===== config.mk =====
export PLATFORM = ihp-sg13g2
export DESIGN_NAME = msi_cache_set
export DESIGN_NICKNAME = d
export VERILOG_FILES = /design/src/rtl/msi_cache_set_pkg.sv /design/src/rtl/msi_cache_way.sv /design/src/rtl/msi_cache_set.sv
export SDC_FILE = /design/constraint.sdc
export NUM_CORES = 2
export LEC_CHECK = 0
export BUFFER_PORTS_ARGS = -buffer_cell sg13g2_buf_4
export CELL_PAD_IN_SITES_DETAIL_PLACEMENT = 2
export CELL_PAD_IN_SITES_GLOBAL_PLACEMENT = 2
export CORE_ASPECT_RATIO = 1.1
export CORE_MARGIN = 20
export CORE_UTILIZATION = 44
export DETAILED_ROUTE_END_ITERATION = 10
export GPL_TIMING_DRIVEN = 0
export HOLD_SLACK_MARGIN = 0.02
export PLACE_DENSITY = 0.78
export RECOVER_POWER = 25
export SLEW_MARGIN = 20
export SYNTH_ARGS = -nofsm -noshare
export SYNTH_HDL_FRONTEND = slang
export SYNTH_SLANG_ARGS = --single-unit

===== constraint.sdc =====
create_clock -name clk -period 2.7 [get_ports clk]
set_input_delay 0.405 -clock clk [delete_from_list [all_inputs] [get_ports clk]]
set_output_delay 0.405 -clock clk [all_outputs]
set_load 0.1 [all_outputs]

===== src/rtl/msi_cache_set_pkg.sv =====
// Shared definitions for the L1 cache set: line geometry, MSI encodings and op codes.
package msi_cache_set_pkg;

    localparam int L1_LINE_SIZE = 64;   // bytes per line
    localparam int L1_TAG_WIDTH = 19;   // tag bits

    typedef enum logic [1:0] {
        MSI_I = 2'b00,
        MSI_S = 2'b01,
        MSI_M = 2'b10
    } msi_state_e;

    typedef enum logic [1:0] {
        OP_NOP       = 2'b00,
        OP_FILL      = 2'b01,
        OP_WRITE     = 2'b10,
        OP_SET_STATE = 2'b11
    } cache_op_e;

    // The unused encoding 2'b11 is folded onto Invalid so no decode can see it as valid.
    function automatic logic [1:0] msi_decode(input logic [1:0] raw);
        if (raw == 2'b11) return MSI_I;
        return raw;
    endfunction

endpackage


===== src/rtl/msi_cache_way.sv =====
// One cache way: state, tag and line registers with fill, word-enabled write and state update.
module msi_cache_way
    import msi_cache_set_pkg::*;
#(
    parameter int LINE_SIZE = L1_LINE_SIZE,
    parameter int TAG_WIDTH = L1_TAG_WIDTH
) (
    input  logic                   clk,
    input  logic                   rst_n,
    input  logic                   i_fill,
    input  logic                   i_write,
    input  logic                   i_set_state,
    input  logic [TAG_WIDTH-1:0]   i_tag,
    input  logic [1:0]             i_state,
    input  logic [LINE_SIZE*8-1:0] i_data,
    input  logic [LINE_SIZE/8-1:0] i_wen,
    output logic [1:0]             o_state,
    output logic [TAG_WIDTH-1:0]   o_tag,
    output logic [LINE_SIZE*8-1:0] o_data
);

    localparam int WORDS = LINE_SIZE / 8;

    logic [1:0]             r_state;
    logic [TAG_WIDTH-1:0]   r_tag;
    logic [LINE_SIZE*8-1:0] r_data;

    // Fill replaces the whole way; a write merges enabled words and dirties the line; set_state touches only the state.
    always_ff @(posedge clk or negedge rst_n) begin
        if (!rst_n) begin
            r_state <= MSI_I;
            r_tag   <= '0;
            r_data  <= '0;
        end else if (i_fill) begin
            r_state <= i_state;
            r_tag   <= i_tag;
            r_data  <= i_data;
        end else if (i_write) begin
            for (int k = 0; k < WORDS; k++) begin
                if (i_wen[k]) r_data[k*64 +: 64] <= i_data[k*64 +: 64];
            end
            r_state <= MSI_M;
        end else if (i_set_state) begin
            r_state <= i_state;
        end
    end

    assign o_state = msi_decode(r_state);
    assign o_tag   = r_tag;
    assign o_data  = r_data;

endmodule


===== src/rtl/msi_cache_set.sv =====
// N-way MSI cache set: combinational lookup, clocked ops, true-LRU ages and victim nomination.
module msi_cache_set
    import msi_cache_set_pkg::*;
#(
    parameter int NUM_WAYS  = 4,
    parameter int LINE_SIZE = L1_LINE_SIZE,
    parameter int TAG_WIDTH = L1_TAG_WIDTH
) (
    input  logic                          clk,
    input  logic                          rst_n,
    input  logic [TAG_WIDTH-1:0]          lookup_tag,
    output logic                          hit,
    output logic [$clog2(NUM_WAYS)-1:0]   hit_way,
    output logic [1:0]                    hit_state,
    output logic [LINE_SIZE*8-1:0]        hit_data,
    input  logic                          op_valid,
    input  logic [1:0]                    op,
    input  logic [$clog2(NUM_WAYS)-1:0]   op_way,
    input  logic [TAG_WIDTH-1:0]          op_tag,
    input  logic [1:0]                    op_state,
    input  logic [LINE_SIZE*8-1:0]        op_data,
    input  logic [LINE_SIZE/8-1:0]        op_wen,
    input  logic                          lru_touch,
    input  logic [$clog2(NUM_WAYS)-1:0]   lru_touch_way,
    output logic [$clog2(NUM_WAYS)-1:0]   victim_way,
    output logic [1:0]                    victim_state,
    output logic [TAG_WIDTH-1:0]          victim_tag,
    output logic [LINE_SIZE*8-1:0]        victim_data,
    output logic                          victim_dirty
);

    localparam int WAY_BITS  = $clog2(NUM_WAYS);
    localparam int LINE_BITS = LINE_SIZE * 8;

    logic [1:0]           w_state [NUM_WAYS];
    logic [TAG_WIDTH-1:0] w_tag   [NUM_WAYS];
    logic [LINE_BITS-1:0] w_data  [NUM_WAYS];
    logic [WAY_BITS-1:0]  r_age   [NUM_WAYS];

    logic                w_is_fill;
    logic                w_is_set;
    logic                w_wr_apply;
    logic                w_touch_en;
    logic [WAY_BITS-1:0] w_touch_way;
    logic [WAY_BITS-1:0] w_touch_age;
    logic                w_hit;
    logic [WAY_BITS-1:0] w_hit_way;
    logic                w_inv_found;
    logic [WAY_BITS-1:0] w_inv_way;
    logic [WAY_BITS-1:0] w_lru_way;
    logic [WAY_BITS-1:0] w_victim_way;

    // A write only takes effect on a valid line with at least one enabled word; otherwise it is a full no-op.
    assign w_is_fill   = op_valid && (op == OP_FILL);
    assign w_is_set    = op_valid && (op == OP_SET_STATE);
    assign w_wr_apply  = op_valid && (op == OP_WRITE) && (w_state[op_way] != MSI_I) && (|op_wen);
    assign w_touch_en  = w_is_fill || w_wr_apply || lru_touch;
    assign w_touch_way = (w_is_fill || w_wr_apply) ? op_way : lru_touch_way;
    assign w_touch_age = r_age[w_touch_way];

    for (genvar g = 0; g < NUM_WAYS; g++) begin : g_way
        logic w_sel;
        assign w_sel = (op_way == WAY_BITS'(g));
        msi_cache_way #(
            .LINE_SIZE (LINE_SIZE),
            .TAG_WIDTH (TAG_WIDTH)
        ) u_way (
            .clk         (clk),
            .rst_n       (rst_n),
            .i_fill      (w_is_fill && w_sel),
            .i_write     (w_wr_apply && w_sel),
            .i_set_state (w_is_set && w_sel),
            .i_tag       (op_tag),
            .i_state     (op_state),
            .i_data      (op_data),
            .i_wen       (op_wen),
            .o_state     (w_state[g]),
            .o_tag       (w_tag[g]),
            .o_data      (w_data[g])
        );
    end

    // True-LRU ages: the touched way becomes 0 and every way younger than it ages by one.
    always_ff @(posedge clk or negedge rst_n) begin
        if (!rst_n) begin
            for (int i = 0; i < NUM_WAYS; i++) r_age[i] <= WAY_BITS'(i);
        end else if (w_touch_en) begin
            for (int i = 0; i < NUM_WAYS; i++) begin
                if (WAY_BITS'(i) == w_touch_way)  r_age[i] <= '0;
                else if (r_age[i] < w_touch_age)  r_age[i] <= r_age[i] + WAY_BITS'(1);
            end
        end
    end

    // Hit priority encoder: scan downwards so the lowest matching way wins.
    always_comb begin
        w_hit     = 1'b0;
        w_hit_way = '0;
        for (int i = NUM_WAYS - 1; i >= 0; i--) begin
            if ((w_state[i] != MSI_I) && (w_tag[i] == lookup_tag)) begin
                w_hit     = 1'b1;
                w_hit_way = WAY_BITS'(i);
            end
        end
    end

    // Victim: lowest Invalid way if one exists, else the way holding the oldest age.
    always_comb begin
        w_lru_way   = '0;
        w_inv_found = 1'b0;
        w_inv_way   = '0;
        for (int i = 0; i < NUM_WAYS; i++) begin
            if (r_age[i] == WAY_BITS'(NUM_WAYS - 1)) w_lru_way = WAY_BITS'(i);
        end
        for (int i = NUM_WAYS - 1; i >= 0; i--) begin
            if (w_state[i] == MSI_I) begin
                w_inv_found = 1'b1;
                w_inv_way   = WAY_BITS'(i);
            end
        end
        w_victim_way = w_inv_found ? w_inv_way : w_lru_way;
    end

    assign hit          = w_hit;
    assign hit_way      = w_hit_way;
    assign hit_state    = w_hit ? w_state[w_hit_way] : 2'(MSI_I);
    assign hit_data     = w_hit ? w_data[w_hit_way] : '0;
    assign victim_way   = w_victim_way;
    assign victim_state = w_state[w_victim_way];
    assign victim_tag   = w_tag[w_victim_way];
    assign victim_data  = w_data[w_victim_way];
    assign victim_dirty = (w_state[w_victim_way] == MSI_M);

endmodule


Word level (Yosys, flattened, before mapping):

Cells that the tools add are included.
Widths: inputs -> output; s select.

* bits in registers: 2140
* bits in latches: 0
* bits in writable memories: 0
* bits in read-only memories: 0
* input port bits: 570
* output and inout port bits: 1053
* logic and storage cells: 288
* memories: 0

* add/sub/neg operators: 4
* $mul: 0
* divide/modulo/power cells: 0
* magnitude comparators: 8
* eq/ne operators: 21
* shifts and indexed selects: 0
* multiplexer cells: 92
* bitwise logic cells: 4
* reduce and logical (&&, ||, !) cells: 115

Operators by type and width (count)
* $mux 512: 13
* $bmux 512 s2: 2
* $mux 64: 8
* $mux 2: 49
* $reduce_bool 2->1: 45
* $eq 19x19->1: 4
* $reduce_and 2->1: 36
* $bmux 19 s2: 1
* $mux 19: 2
* $eq 2x2->1 const B: 12
* $logic_and 1x1->1: 21
* $bmux 2 s2: 4
* $mux 1: 13
* $ge 3x3->1 const B: 4
* $logic_not 2->1: 6
* $not 2->3: 4
* $reduce_bool 3->1: 4
* $add 2x1->2 const B: 4
* $lt 2x2->1: 4
* $reduce_or 8->1: 1
* $eq 2x1->1 const B: 2
* $eq 2x2->1 const A: 2
* $eq 1x2->1 const A: 1
* $logic_or 1x1->1: 2

Logic depth before layout (Yosys ltp):

* word-level depth: 18
* gate-level depth with buffers: 16

By module:

A second synthesis with hierarchy kept.

* cell total of the unflattened synthesis: 6710
* area, all modules: 206502.0 sq um

Modules (own cells, without submodules)
* msi_cache_way: instances 4, cells each 1143, area each 38409.0 sq um, sequential area each 26111.0 sq um
* msi_cache_set: instances 1, cells each 2138, area each 52866.0 sq um, sequential area each 391.9 sq um

Worst setup path before layout:

Ideal clock, no wire load.

* path type: reg2out
* start: reg g_way[0].u_way.r_state[1]
* end: out victim_state[1]
* arrival: 2298 ps
* required time: 2295 ps
* path slack: -3 ps
* stages on the path, launching flop included: 13
* cell sequence: dfrbpq_1 buf_4 nand2b_1 buf_1 nand2b_1 buf_1 nand3_1 buf_4 buf_4 inv_1 buf_2 a21oi_1 buf_1

* word-level cells in the longest chain between the ends: 10
* elaborated cells between the ends (all ways): 11

RTL lines
* from (decl): RTL line msi_cache_way.sv:24 `logic [1:0] r_state;`
* from (signal assigned): RTL line msi_cache_way.sv:35 `r_state <= i_state;`
* from (signal assigned): RTL line msi_cache_way.sv:44 `r_state <= i_state;`
* $eq 2x2->1: RTL line msi_cache_set_pkg.sv:22 `if (raw == 2'b11) return MSI_I;`
* $mux 1: RTL line msi_cache_set_pkg.sv:22
* $mux 2 *: RTL line msi_cache_set_pkg.sv:23 `return raw;`
* $logic_not 2->1 *: RTL line msi_cache_set.sv:116 `if (w_state[i] == MSI_I) begin`
* $mux 2 or $mux 1 (tied branches): RTL line msi_cache_set.sv:116
* $mux 2 *: RTL line msi_cache_set.sv:121 `w_victim_way = w_inv_found ? w_inv_way : w_lru_way;`
* named net victim_way[1]: RTL line msi_cache_set.sv:25 `output logic [$clog2(NUM_WAYS)-1:0] victim_way,`
* $not 2->3 (implied by the code) *: RTL line msi_cache_set.sv:129 `assign victim_state = w_state[w_victim_way];`
* $bmux 2 s2 *: RTL line msi_cache_set.sv:129
* $mux 2 (implied by the code) * (2 in series): RTL line msi_cache_set.sv:129
* to (decl): RTL line msi_cache_set.sv:26 `output logic [1:0] victim_state,`

Mark *: on every way through the listed nets, which the timed path passes. The rest lies on a longest branch. The select of a mux whose other input is x is not followed.

Worst setup path after layout:

* start: reg g_way[2].u_way.r_state[0]
* end: reg g_way[0].u_way.r_data[345]

* word-level cells in the longest chain between the ends: 12

RTL lines
* from (decl): RTL line msi_cache_way.sv:24
* from (signal assigned): RTL line msi_cache_way.sv:35
* from (signal assigned): RTL line msi_cache_way.sv:44
* $eq 2x2->1: RTL line msi_cache_set_pkg.sv:22
* $mux 1: RTL line msi_cache_set_pkg.sv:22
* $mux 2 *: RTL line msi_cache_set_pkg.sv:23
* $bmux 2 s2 *: RTL line msi_cache_set.sv:56 `assign w_wr_apply = op_valid && (op == OP_WRITE) && (w_state[op_way] != MSI_I) && (|op_wen);`
* $mux 2 (implied by the code) * (2 in series): RTL line msi_cache_set.sv:56
* $reduce_bool 2->1 *: RTL line msi_cache_set.sv:56
* $logic_and 1x1->1 * (2 in series): RTL line msi_cache_set.sv:56
* $logic_and 1x1->1 *: RTL line msi_cache_set.sv:71 `.i_write (w_wr_apply && w_sel),`
* $reduce_bool 2->1 (no line) *
* $reduce_and 2->1 (no line) *
* to (signal assigned): RTL line msi_cache_way.sv:37 `r_data <= i_data;`
* to (signal, indexed assignment): RTL line msi_cache_way.sv:40 `if (i_wen[k]) r_data[k*64 +: 64] <= i_data[k*64 +: 64];`
* to (decl): RTL line msi_cache_way.sv:26 `logic [LINE_SIZE*8-1:0] r_data;`

Every way passes the cells marked *; elsewhere a longest branch is shown, timed or not. The select of a mux whose other input is x is not followed.
A chain may end at the register's enable or synchronous reset.

==> impl_metrics.prom <==
# TYPE chip_impl_metric gauge
chip_impl_info{name="outcome",value="finished with violations"} 1
chip_impl_info{name="violations_in_the_final_reports",value="setup timing"} 1
chip_impl_metric{name="p_leak",unit="nW"} 15200
chip_impl_metric{name="vias",unit=""} 80699
chip_impl_metric{name="detailroute.wirelength.metal3",unit="um"} 305000
chip_impl_info{name="critPathCaptureType",value="flop"} 1
chip_impl_metric{name="reg2reg_slack",unit="ns"} -0.42
chip_impl_metric{name="yosysTopAreaCellShare",unit="%"} 50.7
chip_impl_metric{name="max_freq",unit="MHz"} 321
chip_impl_metric{name="initial_core_util",unit="%"} 44.3
chip_impl_metric{name="num-nets-final",unit=""} 10855
chip_impl_metric{name="wl_metal4",unit="um"} 22000
chip_impl_info{name="timing_worst_setup_path_type",value="reg2reg"} 1
chip_impl_metric{name="post_synth_and_or_nand_nor_area_fraction",unit="%"} 2.84
chip_impl_metric{name="cts_max_path_buffers",unit=""} 4
chip_impl_info{name="endpoint_of_the_lowest_slack_register_to_register_path",value="g_way[0].u_way.o_data[345]"} 1
chip_impl_metric{name="synth_area_per_cell",unit="um^2"} 28.3
chip_impl_info{name="rr_startpoint",value="g_way[2].u_way.r_state[0]"} 1
chip_impl_metric{name="yosys.area_share.xor_xnor",unit="%"} 0.562
chip_impl_info{name="synth.cells.most_frequent",value="dfrbpq_1 (2,140), mux2_1 (2,133), mux4_1 (1,045)"} 1
chip_impl_metric{name="finalCritPeriodShare",unit="%"} 115
chip_impl_info{name="timing.critical_path.cells",value="buf_1 -> xnor2_1 -> a22oi_1 -> buf_1 -> nand3_1 -> buf_1 -> and2_1 -> buf_4 -> nor2_2 -> buf_4 -> o21ai_1 -> buf_2 -> buf_8 -> buf_1 -> buf_8 -> buf_1 -> mux2_1"} 1
chip_impl_metric{name="worst_hold_slack",unit="ns"} 0.191
chip_impl_metric{name="synth_warnings",unit=""} 1
chip_impl_info{name="root_buffer",value="buf_16"} 1
chip_impl_metric{name="holdPathStages",unit=""} 2
chip_impl_metric{name="cts_sinks",unit=""} 2140
chip_impl_metric{name="setup_skew",unit="ns"} 0.0175
chip_impl_metric{name="grt.total_usage",unit="%"} 15.2
chip_impl_metric{name="largest_net_degree_at_the_start_of_global_routing",unit=""} 11
chip_impl_metric{name="syn-num-nets",unit=""} 7884
chip_impl_metric{name="post_synth_inst_count",unit=""} 7314
chip_impl_metric{name="via_count_of_the_first_global_routing_pass",unit=""} 85751
chip_impl_metric{name="final_hold_viol_count",unit=""} 0
chip_impl_metric{name="critical_path.max_fanout",unit=""} 8
chip_impl_metric{name="yosys-mux-area-fraction",unit="%"} 38.0
chip_impl_metric{name="synth-compound-area-share",unit="%"} 0.400
chip_impl_info{name="endpoint_with_the_worst_hold_slack",value="g_way[2].u_way.o_data[491]"} 1
chip_impl_metric{name="instances_no_fill",unit=""} 10347
chip_impl_metric{name="design.die.area",unit="um^2"} 526000
chip_impl_metric{name="detail_route.wirelength.metal2",unit="um"} 353000
chip_impl_metric{name="dp.final_hpwl",unit="um"} 500000
chip_impl_info{name="crit_top_cell",value="buf_1"} 1
chip_impl_metric{name="tns",unit="ns"} -467.98
chip_impl_metric{name="cts_buffers",unit=""} 341
chip_impl_metric{name="vias_per_cell",unit=""} 7.80
chip_impl_metric{name="route.final.wire_length",unit="um"} 685000
chip_impl_metric{name="finalSetupViolations",unit=""} 2028
chip_impl_info{name="cts_tree",value="done"} 1
chip_impl_info{name="yosysMostFrequentCell",value="dfrbpq_1"} 1
chip_impl_metric{name="synth-seq-cells",unit=""} 2140
chip_impl_metric{name="final_core_utilization",unit="%"} 58.8
chip_impl_metric{name="vdd_ir_drop_max",unit="V"} 0.0182
chip_impl_metric{name="ys_seq_area_share",unit="%"} 50.7
chip_impl_info{name="netlist_top_cells_area",value="dfrbpq_1 (51%), mux4_1 (19%), mux2_1 (19%)"} 1
chip_impl_metric{name="max_slew.worst_pin.slew",unit="ns"} 0.574
chip_impl_metric{name="total_global_routing_overflow",unit=""} 0
chip_impl_info{name="setup_repair_after_global_routing_missed_its_margin",value="yes"} 1
chip_impl_metric{name="coreArea",unit="um^2"} 466000
chip_impl_metric{name="global_route_wire_length_before_repair",unit="um"} 887000
chip_impl_metric{name="io_pins",unit=""} 1623
chip_impl_metric{name="post_drt_wl_per_cell",unit="um"} 66.2
chip_impl_metric{name="syn2layout_area_growth",unit="%"} 32.8
chip_impl_metric{name="detailedPlace.worstSlack",unit="ns"} -1.14
chip_impl_metric{name="initialDrtViolationCount",unit=""} 5231
chip_impl_metric{name="number_of_antenna_violations_at_the_first_check_in_global_routing",unit=""} 74
chip_impl_info{name="setup.worst_path.start_class",value="flop"} 1
chip_impl_metric{name="cts.clk_slew.worst_paths",unit="ns"} 0.03
chip_impl_metric{name="synthDistinctLibCells",unit=""} 38
chip_impl_metric{name="ant_nets",unit=""} 0
chip_impl_metric{name="clk-insertion-delay-late",unit="ns"} 0.47
chip_impl_metric{name="n_tap_cell",unit=""} 0
chip_impl_info{name="hp_class",value="in2reg"} 1
chip_impl_metric{name="gp_routability_congestion",unit=""} 0.639
chip_impl_metric{name="drt_pre_antenna_iters",unit=""} 5
chip_impl_metric{name="layout-drive-gt1-share",unit="%"} 26.1
chip_impl_metric{name="chipHeight",unit="um"} 759
chip_impl_metric{name="arrival",unit="ns"} 3.44
chip_impl_metric{name="critPathRequiredTime",unit="ns"} 3.03
chip_impl_metric{name="relSlewSlack",unit="%"} 77.1
chip_impl_info{name="largest_family_of_logic_cells_by_synthesized_area",value="multiplexers"} 1
chip_impl_metric{name="slew_violations",unit=""} 0
chip_impl_metric{name="layout_min_cycle_time",unit="ns"} 3.12
chip_impl_metric{name="rr_worst_depth",unit=""} 17
chip_impl_metric{name="drc",unit=""} 0
chip_impl_info{name="highest_delay_cell_along_the_critical_path",value="buf_1"} 1
chip_impl_metric{name="worst_slack",unit="ns"} -0.417
chip_impl_metric{name="die_width",unit="um"} 693
chip_impl_metric{name="core.rowCount",unit=""} 189
chip_impl_info{name="synth_area_leader_cell",value="dfrbpq_1"} 1
chip_impl_metric{name="io_buffer_count",unit=""} 1060
chip_impl_metric{name="slowest_delay",unit="ns"} 0.43
chip_impl_info{name="synthFlopType",value="dfrbpq_1"} 1
chip_impl_metric{name="maxCapViolCount",unit=""} 0
chip_impl_metric{name="fanout_violations",unit=""} 0
chip_impl_metric{name="mappedNetlistArea",unit="um^2"} 207000
chip_impl_info{name="worstHoldStart",value="op_data[491]"} 1
chip_impl_metric{name="dpl.cell_count",unit=""} 9249
chip_impl_metric{name="htree_num_levels",unit=""} 6
chip_impl_metric{name="power-per-cell-area",unit="nW/um^2"} 559
[timing repair]
| action | 4_1_cts | 5_1_grt |
|---|---|---|
| pin swaps | 43 | 53 |
| setup endpoints to repair | 2245 | 2260 |
| setup buffers | 93 | 144 |
| gates resized for setup | 1079 | 974 |
| hold buffers | 495 | 0 |
| endpoints found under the hold margin | 1804 | 0 |
| cloned | 0 | 0 |
[state kept, by name (all words and copies together) (netlist names)]
signal,cells
g_way.u_way.o_data,2048
g_way.u_way.o_tag,76
g_way.u_way.r_state,8
r_age,8
[critical path, delay by kind of cell (launching register included)]
kind,cells,cell delay [ns]
DFF,1,0.17
buffers and inverters,10,1.84
muxes,1,0.27
and+or+nand+nor,3,0.22
xor gates and xnor gates,1,0.24
AOI/OAI and AO/OA,2,0.22
[per-stage QoR]
step                      area, um^2  power (mW)
after floorplan               207000        99.2
after global placement        222000         117
after detailed placement      228000         116
after CTS                     264000         149
after global routing          274000         156
final                         274000         153
[where the power goes]
group	internal [mW]	total, mW	switching (mW)
sequential	56.4	62.2	5.82
combinational	24.3	59.0	34.6
clock	21.2	32.2	11.0
[routing by layer]
layer / track usage [%] / up-vias / part of all wire, %
Metal1: - / 35955 / -
Metal2: 35.6 / 42346 / 52
Metal3: 25.3 / 2156 / 44
Metal4: 0.704 / 242 / 3.2
Metal5: 0.206 / - / 0.76
[worst max-delay path by stage]
stage / end / start
6_report: g_way[0].u_way.o_data[345] / g_way[2].u_way.r_state[0]
5_1_grt: hit_data[334] / g_way[0].u_way.o_tag[11]
4_1_cts: hit_data[369] / g_way[2].u_way.o_tag[6]
3_5_place_dp: hit_data[489] / lookup_tag[10]
3_3_place_gp: g_way[3].u_way.o_data[36] / rst_n
2_1_floorplan: hit_state[0] / lookup_tag[2]
[cells by family (layout without fill, tap and decap cells)]
logic type,count (synthesis),count (layout)
other,0,10
AOI/OAI and AO/OA,85,85
xor gates and xnor gates,80,80
buffers and inverters,1192,4215
and+or+nand+nor,639,639
DFF,2140,2140
muxes,3178,3178
[layout by cell type, fill, tap and decap left out, types with 5 or more instances in the layout]
cell type	count
o21ai_1	57
mux2_1	2133
buf_4	665
nor4_1	8
buf_8	736
nand2_1	21
dfrbpq_2	22
inv_1	9
nand3b_1	5
mux4_1	1045
dfrbpq_1	2118
dlygate4sd3_1	495
and2_2	274
nand2b_1	12
buf_2	167
nor2b_1	8
antennanp	10
nand3_1	10
xor2_1	29
and2_1	247
buf_1	1340
buf_16	796
nand4_1	12
nor2_2	5
a21oi_1	13
nor2_1	10
xnor2_1	51
[cell type report]
| cell class | count | area (um^2) |
|---|---|---|
| Sequential cell | 2140 | 105000 |
| Timing Repair Buffer | 2659 | 47900 |
| Buffer | 1147 | 16700 |
| Antenna cell | 10 | 54.4 |
| Clock buffer | 393 | 17800 |
| Fill cell | 22266 | 192000 |
| Clock inverter | 2 | 14.5 |
| Multi-Input combinational cell | 3982 | 86900 |
| Inverter | 14 | 111 |
No activity file was read; power rests on OpenSTA's default activity.
